<file path="src/rtl/mux4a2_cond_l1.sv">
// rtl/mux4a2_cond_l1.sv - L1 4-to-2 serializing mux with per-lane input FIFOs
//
// Four byte lanes are buffered in small FIFOs and interleaved onto two
// registered output lanes: output 0 serves lanes 0/1, output 1 serves 2/3.
// Each output prefers one of its two lanes and flips the preference to the
// other lane after every grant, so two busy lanes alternate strictly while a
// single busy lane drains at one byte per cycle.
//
// Ports:
//   clk_2f               single clock, rising edge
//   reset                synchronous, active-high
//   valid_in0..3         lane N offers data_inN this cycle
//   data_in0..3          lane N input byte
//   ready_in0..3         lane N FIFO has room (from the count only)
//   validout0..1         dataoutK carries a fresh byte (registered)
//   dataout0..1          output byte (registered, holds when idle)
module mux4a2_cond_l1 #(
  parameter int DATA_W     = 8,
  parameter int FIFO_DEPTH = 2
) (
  input  logic              clk_2f,
  input  logic              reset,
  input  logic              valid_in0,
  input  logic              valid_in1,
  input  logic              valid_in2,
  input  logic              valid_in3,
  input  logic [DATA_W-1:0] data_in0,
  input  logic [DATA_W-1:0] data_in1,
  input  logic [DATA_W-1:0] data_in2,
  input  logic [DATA_W-1:0] data_in3,
  output logic              ready_in0,
  output logic              ready_in1,
  output logic              ready_in2,
  output logic              ready_in3,
  output logic              validout0,
  output logic              validout1,
  output logic [DATA_W-1:0] dataout0,
  output logic [DATA_W-1:0] dataout1
);

  localparam int PTR_W = $clog2(FIFO_DEPTH);
  localparam int CNT_W = $clog2(FIFO_DEPTH + 1);
  localparam logic [CNT_W-1:0] FULL_CNT = CNT_W'(FIFO_DEPTH);

  logic [3:0]             valid_in_w;
  logic [3:0][DATA_W-1:0] data_in_w;
  logic [3:0]             ready_w;
  logic [3:0]             push;
  logic [3:0]             pop;

  logic [3:0][FIFO_DEPTH-1:0][DATA_W-1:0] mem_q, mem_d;
  logic [3:0][PTR_W-1:0]                  wr_ptr_q, wr_ptr_d;
  logic [3:0][PTR_W-1:0]                  rd_ptr_q, rd_ptr_d;
  logic [3:0][CNT_W-1:0]                  cnt_q, cnt_d;

  logic [1:0]             sel_q, sel_d;
  logic [1:0]             validout_q, validout_d;
  logic [1:0][DATA_W-1:0] dataout_q, dataout_d;

  assign valid_in_w = {valid_in3, valid_in2, valid_in1, valid_in0};
  assign data_in_w  = {data_in3, data_in2, data_in1, data_in0};

  // Ready is deliberately blind to a same-cycle pop so it depends on the
  // registered count alone and never forms a path through the arbiter.
  always_comb begin
    ready_w = '0;
    push    = '0;
    for (int n = 0; n < 4; n++) begin
      ready_w[n[1:0]] = !reset && (cnt_q[n[1:0]] < FULL_CNT);
      push[n[1:0]]    = valid_in_w[n[1:0]] && ready_w[n[1:0]];
    end
  end

  // Per-output arbiter: preferred lane if non-empty, else the other lane.
  always_comb begin
    logic [1:0] la;
    logic [1:0] lb;
    logic       ne_a;
    logic       ne_b;
    logic       take_a;
    logic       take_b;
    pop        = '0;
    sel_d      = sel_q;
    validout_d = '0;
    dataout_d  = dataout_q;
    la         = '0;
    lb         = '0;
    ne_a       = 1'b0;
    ne_b       = 1'b0;
    take_a     = 1'b0;
    take_b     = 1'b0;
    for (int k = 0; k < 2; k++) begin
      la     = {k[0], 1'b0};
      lb     = {k[0], 1'b1};
      ne_a   = cnt_q[la] != '0;
      ne_b   = cnt_q[lb] != '0;
      take_a = ne_a && (!sel_q[k[0]] || !ne_b);
      take_b = ne_b && ( sel_q[k[0]] || !ne_a);
      if (take_a) begin
        pop[la]             = 1'b1;
        dataout_d[k[0]]     = mem_q[la][rd_ptr_q[la]];
        validout_d[k[0]]    = 1'b1;
        sel_d[k[0]]         = 1'b1;
      end else if (take_b) begin
        pop[lb]             = 1'b1;
        dataout_d[k[0]]     = mem_q[lb][rd_ptr_q[lb]];
        validout_d[k[0]]    = 1'b1;
        sel_d[k[0]]         = 1'b0;
      end
    end
  end

  // FIFO bookkeeping; pointers wrap naturally since the depth is a power of two.
  always_comb begin
    mem_d    = mem_q;
    wr_ptr_d = wr_ptr_q;
    rd_ptr_d = rd_ptr_q;
    cnt_d    = cnt_q;
    for (int n = 0; n < 4; n++) begin
      if (push[n[1:0]]) begin
        mem_d[n[1:0]][wr_ptr_q[n[1:0]]] = data_in_w[n[1:0]];
        wr_ptr_d[n[1:0]] = wr_ptr_q[n[1:0]] + PTR_W'(1);
      end
      if (pop[n[1:0]]) begin
        rd_ptr_d[n[1:0]] = rd_ptr_q[n[1:0]] + PTR_W'(1);
      end
      case ({push[n[1:0]], pop[n[1:0]]})
        2'b10:   cnt_d[n[1:0]] = cnt_q[n[1:0]] + CNT_W'(1);
        2'b01:   cnt_d[n[1:0]] = cnt_q[n[1:0]] - CNT_W'(1);
        default: cnt_d[n[1:0]] = cnt_q[n[1:0]];
      endcase
    end
  end

  always_ff @(posedge clk_2f) begin
    if (reset) begin
      wr_ptr_q   <= '0;
      rd_ptr_q   <= '0;
      cnt_q      <= '0;
      sel_q      <= '0;
      validout_q <= '0;
      dataout_q  <= '0;
    end else begin
      wr_ptr_q   <= wr_ptr_d;
      rd_ptr_q   <= rd_ptr_d;
      cnt_q      <= cnt_d;
      sel_q      <= sel_d;
      validout_q <= validout_d;
      dataout_q  <= dataout_d;
    end
  end

  // Storage needs no reset: a zero count makes stale entries unreachable.
  always_ff @(posedge clk_2f) begin
    mem_q <= mem_d;
  end

  assign ready_in0 = ready_w[0];
  assign ready_in1 = ready_w[1];
  assign ready_in2 = ready_w[2];
  assign ready_in3 = ready_w[3];
  assign validout0 = validout_q[0];
  assign validout1 = validout_q[1];
  assign dataout0  = dataout_q[0];
  assign dataout1  = dataout_q[1];

endmodule

</file>
<file path="config.mk">
export PLATFORM = asap7
export DESIGN_NAME = mux4a2_cond_l1
export DESIGN_NICKNAME = d
export VERILOG_FILES = /design/src/rtl/mux4a2_cond_l1.sv
export SDC_FILE = /design/constraint.sdc
export NUM_CORES = 1
export LEC_CHECK = 0
export BUFFER_PORTS_ARGS = -buffer_cell BUFx2_ASAP7_75t_R
export CAP_MARGIN = 20
export CORE_MARGIN = 1
export CORE_UTILIZATION = 46
export CORNER = BC
export DETAILED_ROUTE_END_ITERATION = 16
export HOLD_SLACK_MARGIN = 15.0
export PLACE_DENSITY = 0.72
export SYNTH_ARGS = -nofsm -noshare
export SYNTH_HDL_FRONTEND = slang
export SYNTH_SLANG_ARGS = --single-unit
export TNS_END_PERCENT = 5
</file>
<file path="constraint.sdc">
# times in ps, capacitances in fF
create_clock -name clk_2f -period 220 [get_ports clk_2f]
set_input_delay 33 -clock clk_2f [delete_from_list [all_inputs] [get_ports clk_2f]]
set_output_delay 33 -clock clk_2f [all_outputs]
set_load 10 [all_outputs]
</file>
# == Word-level counts from Yosys, hierarchy flattened ==
# Cells that the tools add are included.
# totals
reg_bits,100
latch_bits,0
ram_bits,0
romBits,0
input_bits,38
output_inout_bits,22
word_cells,142
mem_count,0
# classes
addsub,16
multipliers,0
div,0
magnitude_cmp,16
eq_ne,8
n_shift,0
mux,40
bitwise_logic,0
reduce_logical,37
# op_table
cell,n
8-bit 2-to-1 mux,16
16-bit bitwise mux,4
8-bit demux with 1-bit select,4
2-bit nonzero test,10
1-bit logical AND,16
1-bit by 2-bit < comparator with 1-bit output (second input constant),8
2-bit case mux with 2 select lines,4
1-bit 2-to-1 mux,12
1-bit adder (second input constant),8
2-bit by 1-bit adder with 2-bit output (second input constant),4
2-bit by 1-bit equality test with 1-bit output (second input constant),4
2-bit equality test (second input constant),4
2-bit < comparator (second input constant),4
2-bit by 1-bit subtractor with 2-bit output (second input constant),4
1-bit zero test,7
1-bit >= comparator (second input constant),4
1-bit logical OR,4

# == Depth between registers and ports, before layout ==
# Gate-level depths: netlist of run 1.
# logic_depth
depth_word,8
depth_mapped,7
ltp_nobuf,4

# == Worst setup path before layout of run 1 ==
# No wires, ideal clock.
# synth_path
kind,register to register
start,register cnt_q[7] in the netlist's numbering
end,register mem_q[61] in the netlist's numbering
t_arrival_ps,147.4
path_slack_ps,57.5
path_stages_with_launch,7
path_cell_list,DFFHQNx1 > INVx1 > OR4x1 > BUFx6f > BUFx12f > NAND2x1 > OA21x2
# synth_via
elab_chain_cells,3
# synth_lines
item,line_no,source
"start, declared",54,"logic [3:0][CNT_W-1:0] cnt_q, cnt_d;"
"start signal, assigned",146,cnt_q <= cnt_d;
2-bit < comparator,69,ready_w[n[1:0]] = !reset && (cnt_q[n[1:0]] < FULL_CNT);
1-bit logical AND,69,
1-bit logical AND,70,push[n[1:0]] = valid_in_w[n[1:0]] && ready_w[n[1:0]];
"end signal, assigned",155,mem_q <= mem_d;
"end, declared",51,"logic [3:0][FIFO_DEPTH-1:0][DATA_W-1:0] mem_q, mem_d;"
# No other way between the ends.
# A chain may end at the register's enable or synchronous reset.

# == Final worst setup path of run 1 ==
# layout_path
start,register cnt_q[5] in the netlist's numbering
end,output port ready_in2
# layout_via
elab_chain_cells,2
# layout_lines
item,line_no,source
2-bit < comparator,69,
1-bit logical AND,69,
"end, declared",33,"output logic ready_in2,"
# No other way between the ends.

==> results.tsv, run 1 <==
metric	value	unit
outcome	finished, final reports clean	
number of cells on the worst hold path	4	
Leak Pwr	47.7	nW
Core Region	143	sq um
Nets	650	
CTS clk-pin slew, worst paths	22	ps
fin crit period	198	ps
ranking of synthesized cells by area	DFFHQNx1, OA21x2, NAND2x1, AND2x2, AO21x1	
Synth top area share	43.4	%
CTS tree	done	
DP HPWL	801	um
Slew headroom	67.7	%
M4 wire length	80	um
RePlAce Congestion	0.512	
CTS Buf Count	9	
Cell Count, Final, Fillers Out	705	
WL final	1.12	mm
highest metal used	M5	
antenna diode count	0	
CTS Buffer Depth	2	
Synth Register Bits	100	
Gates resized, CTS repair	0	
Max-Cap Viols	0	
Yosys cell types	26	
drt first pass iters	3	
Area growth syn-to-layout	15.5	%
Skew-Pair Late Insertion Delay	50	ps
Clock Skew	3.83	ps
syn_nets	536	
via/cell ratio	6.25	
Comb pwr share	43.6	%
Net Sw Frac	35.8	%
CTS H-tree depth	3	
cell taking the most area after synthesis	DFFHQNx1	
Syn Inst Count	498	
root buffer cell	BUFx4	
vias in the first global route	4288	
pin count of the biggest net entering global routing	24	
wl on M2	435	um
internal power	0.00188	W
startpoint types	flop	
Synth Warn #	1	
total gr overflow	0	
IO Port Bufs	59	
VDD IR-drop max	7.60	mV
Final period util	89.9	%
Flop pwr share	43.0	%
post-route total power	0.00293	W
gr usage total	7.39	%
HP Class	in2reg	
CP Capture Type	output pin	
Clk pwr share	13.3	%
first-pass GRT wire length	1.89	mm
unrepaired setup endpoints after global routing	no	
detailed-route DRC error count	0	
crit path DAT	165	ps
DIE WIDTH	14.1	um
worst-path cell chain	BUFx3 -> AND2x2 -> BUFx2	
Synth Area per Inst	0.135	sq um
PwrDens	37700	mW/mm^2
Routed Antenna Nets	0	
Worst path max stage delay	49	ps
share of cells above drive strength 1	48.8	%
die area	199	sq um
Setup violations, final	0	
worst endpoint required time	187	ps
Crit Path Class	reg2out	
via count	4408	
wire per inst	1.59	um
sw power	0.00105	W
worst r2r path cells	4	
Least-Margin Pin Slew	103	ps
slowest cell on the critical path	DFFHQNx1	
setup TNS	0	ps
Initial Utilization	47.0	%
CP max FO	5	
Hold Vio Cnt, Final	0	
Post-Synthesis Cell Area	67.3	sq um
Final Slew Violations	0	
Vert. Die Dim	14.1	um
Routed M3 length	570	um
Ports	60	
achievable frequency	5060	MHz
Inst Count DP	624	
1st-iter DRT viols	79	
final hold slack	19.0	ps
CTS sink count	100	
sequential-to-total area share from yosys stat	43.4	%
# Post-CTS Setup Buffers	0	
# rows	44	
==> logic make-up after synthesis <==
kind of cell	share of synthesized area [%]
simple gates	20.3
buf+inv	9.28
xor+xnor	3.82
flops	43.4
compound gates	23.2
==> state kept, by name, indices dropped and copies added (netlist names) <==
register    count
rd_ptr_q        4
cnt_q           8
dataout1        8
validout_q      2
dataout0        8
mem_q          64
sel_q           2
wr_ptr_q        4
==> cell type report <==
| cell class | count | area, sq um |
|---|---|---|
| Fill cell | 757 | 65.3 |
| Timing Repair Buffer | 136 | 10.1 |
| Clock buffer | 11 | 1.27 |
| Sequential cell | 100 | 29.2 |
| Multi-Input combinational cell | 313 | 31.9 |
| Clock inverter | 5 | 0.408 |
| Tap cell | 88 | 2.57 |
| Inverter | 52 | 2.30 |
==> path summary, 6_finish.rpt <==
kind	slack, ps	to	from
min	19	mem_q[33]	data_in2[1]
max	22	ready_in2	cnt_q[5]
min reg2reg	41	dataout1[5]	dataout1[5]
max reg2reg	41	rd_ptr_q[1]	cnt_q[1]
==> power by group through the flow <==
| stage | clock network [W] | logic, W | registers [W] |
|---|---|---|---|
| 2_1_floorplan | 0 | 0.00118 | 0.00123 |
| 3_3_place_gp | 0 | 0.00125 | 0.00129 |
| 3_5_place_dp | 0 | 0.00126 | 0.00129 |
| 4_1_cts | 0.000399 | 0.00129 | 0.00126 |
| 5_1_grt | 0.000419 | 0.00133 | 0.00128 |
| 6_report | 0.000391 | 0.00128 | 0.00126 |
==> worst max-delay path: cells and delay by family, from the launching register on <==
family / cells / cell delay (ps)
flops: 1 / 49
simple gates: 1 / 17
buf+inv: 2 / 48
==> cell usage after synthesis (all sizes together) <==
| master | n |
|---|---|
| XOR2 | 4 |
| AOI21 | 6 |
| OR4 | 5 |
| AOI22 | 1 |
| BUF | 33 |
| AO221 | 4 |
| AO21 | 38 |
| OA211 | 16 |
| AOI211 | 6 |
| AND3 | 13 |
| OAI22 | 2 |
| AND2 | 45 |
| OA21 | 58 |
| NAND2 | 55 |
| INV | 52 |
| AND4 | 4 |
| DFFHQN | 100 |
| OA22 | 12 |
| XNOR2 | 12 |
| NOR2 | 32 |
==> what timing repair did <==
| action | CTS | global route |
|---|---|---|
| hold buffers | 65 | 0 |
| endpoints found under the hold margin | 71 | 0 |
| setup endpoints to repair | 0 | 0 |
==> cells in the final DEF (no fill, tap or decap), drive strengths merged <==
cell / instances
OA211: 16
INV: 57
AND4: 4
NAND2: 55
AND2: 45
BUF: 147
AOI211: 6
XNOR2: 12
DFFHQN: 100
OR4: 5
OA21: 58
OA22: 12
AND3: 13
AOI21: 6
AOI22: 1
NOR2: 32
AO221: 4
OAI22: 2
AO21: 38
XOR2: 4
==> metal layers <==
metal / global-route usage [%] / up-vias
M5: 2.11 / 0
M3: 15.5 / 156
M2: 15.0 / 2354
M7: 0 / -
M6: 0 / 0
M4: 3.24 / 39
M1: - / 1859
==> through the flow <==
stage | utilization [%] | area [sq um] | worst slack, ps
2_1_floorplan | - | 67.3 | 57.5
3_3_place_gp | 49.8 | 71.3 | 41.5
3_5_place_dp | 49.8 | 71.3 | 38.7
4_1_cts | 54.3 | 77.7 | 19.9
5_1_grt | 54.3 | 77.7 | 14.3
6_report | 54.3 | 77.7 | 22.2
(Power assumes the default switching activity.)
==> run 2, diff against run 1 <==
Settings changed: ABC_AREA set to 1, CELL_PAD_IN_SITES_DETAIL_PLACEMENT set to 1, CELL_PAD_IN_SITES_GLOBAL_PLACEMENT set to 1, PLACE_DENSITY 0.72 to 0.85.
Clock period 220 ps to 227 ps, I/O delays scaled along.
==> results.tsv, run 2 <==
metric	value	unit	change
outcome	finished, final reports clean		unchanged
ranking of synthesized cells by area	DFFHQNx1, NAND2x1, AOI21x1, OA21x2, OAI21x1		was DFFHQNx1, OA21x2, NAND2x1, AND2x2, AO21x1
Skew-Pair Late Insertion Delay	49	ps	was 50 ps
pre-CTS setup slack	37.6	ps	was 38.7 ps
VDD IR-drop max	5.85	mV	was 7.60 mV
achievable frequency	5020	MHz	
CP max FO	5		unchanged
Initial Utilization	46.6	%	was 47.0%
DIE WIDTH	14.6	um	was 14.1 um
syn_nets	580		was 536
Routed M3 length	592	um	was 570 um
fin crit period	199	ps	
Largest Register	mem_q		unchanged
Least-Margin Pin Slew	93.2	ps	was 103 ps
Final Slew Violations	0		unchanged
fillers	1113		was 757
Area growth syn-to-layout	15.7	%	was 15.5%
drt first pass iters	3		unchanged
via count	4619		was 4408
Worst path max stage delay	62	ps	was 49 ps
Nets	701		was 650
Final period util	87.7	%	
Leak Pwr	50.0	nW	was 47.7 nW
# rows	46		was 44
CTS sink count	100		unchanged
Post-Synthesis Cell Area	72.6	sq um	was 67.3 sq um
post-route cell area	83.9	sq um	was 77.7 sq um
total gr overflow	0		unchanged
CTS Buf Count	9		unchanged
predominant post-synthesis flop cell	DFFHQNx1		unchanged
Clock Skew	3.14	ps	was 3.83 ps
Ports	60		unchanged
vias in the first global route	4746		was 4288
Crit Path Class	reg2out		unchanged
Synth Warn #	1		unchanged
most common cell after layout, fill and taps aside	NAND2x1		was BUFx2
wire per inst	1.62	um	was 1.59 um
sequential-to-total area share from yosys stat	40.2	%	was 43.4%
detailed-route DRC error count	0		unchanged
antenna diode count	0		unchanged
max FFs per register	64		unchanged
startpoint types	flop		unchanged
HP Class	in2reg		unchanged
flip-flop and latch area	29.2	sq um	unchanged
Synth Register Bits	100		unchanged
Routed Antenna Nets	0		unchanged
Core Region	156	sq um	was 143 sq um
Synth Area per Inst	0.134	sq um	was 0.135 sq um
CTS Buffer Depth	2		unchanged
placed cell area	77.3	sq um	was 71.3 sq um
Setup violations, final	0		unchanged
worst-path cell chain	INVx1 -> NOR2x1 -> BUFx2		was BUFx3 -> AND2x2 -> BUFx2
CTS clk-pin slew, worst paths	22	ps	about the same
Hold Vio Cnt, Final	0		unchanged
CP Capture Type	output pin		unchanged
CTS tree	done		unchanged
IO Port Bufs	59		unchanged
PwrDens	27600	mW/mm^2	was 37700 mW/mm^2
Synth top area share	40.2	%	was 43.4%
DP HPWL	929	um	was 801 um
crit path DAT	165	ps	about the same
gr usage total	7.51	%	was 7.39%
share of cells above drive strength 1	36.4	%	was 48.8%
Yosys cell types	29		was 26
1st-iter DRT viols	52		was 79
PnR worst setup slack	27.9	ps	was 22.2 ps
Max-Cap Viols	0		unchanged
Slew headroom	70.9	%	was 67.7%
CTS H-tree depth	3		unchanged
Post-synth ARST share	0	%	unchanged
most common cell in the synthesized netlist	NAND2x1		was DFFHQNx1
commonest non-fill, non-tap cells in the layout	NAND2x1, BUFx2, DFFHQNx1		was BUFx2, DFFHQNx1, OA21x2
Synth top cells by count	NAND2x1, DFFHQNx1, AOI21x1, INVx1, OA21x2		was DFFHQNx1, OA21x2, NAND2x1, INVx1, AND2x2
first-pass GRT wire length	2.09	mm	was 1.89 mm
setup TNS	0	ps	unchanged
Syn Inst Count	542		was 498
worst endpoint required time	193	ps	was 187 ps
pin count of the biggest net entering global routing	29		was 24
WL final	1.23	mm	was 1.12 mm
multi-input logic area	38.0	sq um	was 31.9 sq um
wl on M2	529	um	was 435 um
unrepaired setup endpoints after global routing	no		unchanged
die area	212	sq um	was 199 sq um
RePlAce Congestion	0.526		was 0.512
root buffer cell	BUFx4		unchanged
M4 wire length	53	um	was 80 um
via/cell ratio	6.08		was 6.25
Vert. Die Dim	14.6	um	was 14.1 um
reg2reg setup slack	39	ps	was 41 ps
cell taking the most area after synthesis	DFFHQNx1		unchanged
slowest cell on the critical path	DFFHQNx1		unchanged
# Post-CTS Setup Buffers	0		unchanged
-- run 2: cell types whose count changed in the layout (fill, tap and decap cells not counted), moves of 17 or more --
cell	delta
AO21x1	-31
AOI21x1	+44
OA21x2	-17
OAI21x1	+31
AND2x2	-28
NAND2x1	+77
-- run 2: worst max-delay path: cells and delay by family, from the launching register on --
kind | cells | cell delay, ps
buf+inv | 2 | 44
simple gates | 1 | 10
flops | 1 | 62
-- run 2: stage by stage --
stage	hold WS [ps]	utilization, %	cells	total power [W]
finish	20.8	53.9	760	0.00232
global route	19.0	53.9	760	0.00239
CTS	15.1	53.9	759	0.00233
detailed placement	36.3	49.7	675	0.00196
global placement	35.8	49.7	675	0.00194
floorplan	34.7	-	542	0.00183
-- run 2: path summary, 6_finish.rpt --
check	end	depth (start not counted)	from
hold / removal	mem_q[25]	5	data_in1[1]
setup reg to reg	rd_ptr_q[0]	5	cnt_q[3]
setup / recovery	ready_in2	3	cnt_q[5]
hold reg to reg	mem_q[25]	1	mem_q[25]
-- run 2: area by class of cell --
| class | instances | share of cell area (%) |
|---|---|---|
| Clock inverter | 3 | 0.295 |
| Sequential cell | 100 | 34.7 |
| Timing Repair Buffer | 135 | 11.9 |
| Inverter | 54 | 2.97 |
| Tap cell | 92 | 3.20 |
| Multi-Input combinational cell | 363 | 45.3 |
| Clock buffer | 13 | 1.55 |
-- run 2: cells by family (layout without fill, tap and decap cells) --
family	after synthesis	after routing	share of synthesized area (%)
xor gates and xnor gates	5	5	1.11
and+or+nand+nor	224	224	30.7
DFF	100	100	40.2
buffers and inverters	79	205	7.39
AOI/OAI and AO/OA	134	134	20.6
-- run 2: power breakdown --
part / switching, W / internal [W]
Sequential: 0.000127 / 0.000908
Combinational: 0.000558 / 0.000360
Clock: 0.000226 / 0.000136
Total: 0.000911 / 0.00140
-- run 2: repair_timing --
item / 4_1_cts / 5_1_grt
resized for setup: 0 / 0
endpoints found under the hold margin: 67 / 1
hold buffers: 68 / 1
-- run 2: layer usage --
layer	track usage [%]	vias to the layer above	part of all wire, %
M6	0	0	0
M5	3.05	0	4.3
M2	17.2	2488	43
M1	-	1955	-
M4	1.31	52	4.3
M3	14.9	124	48
M7	0	-	0
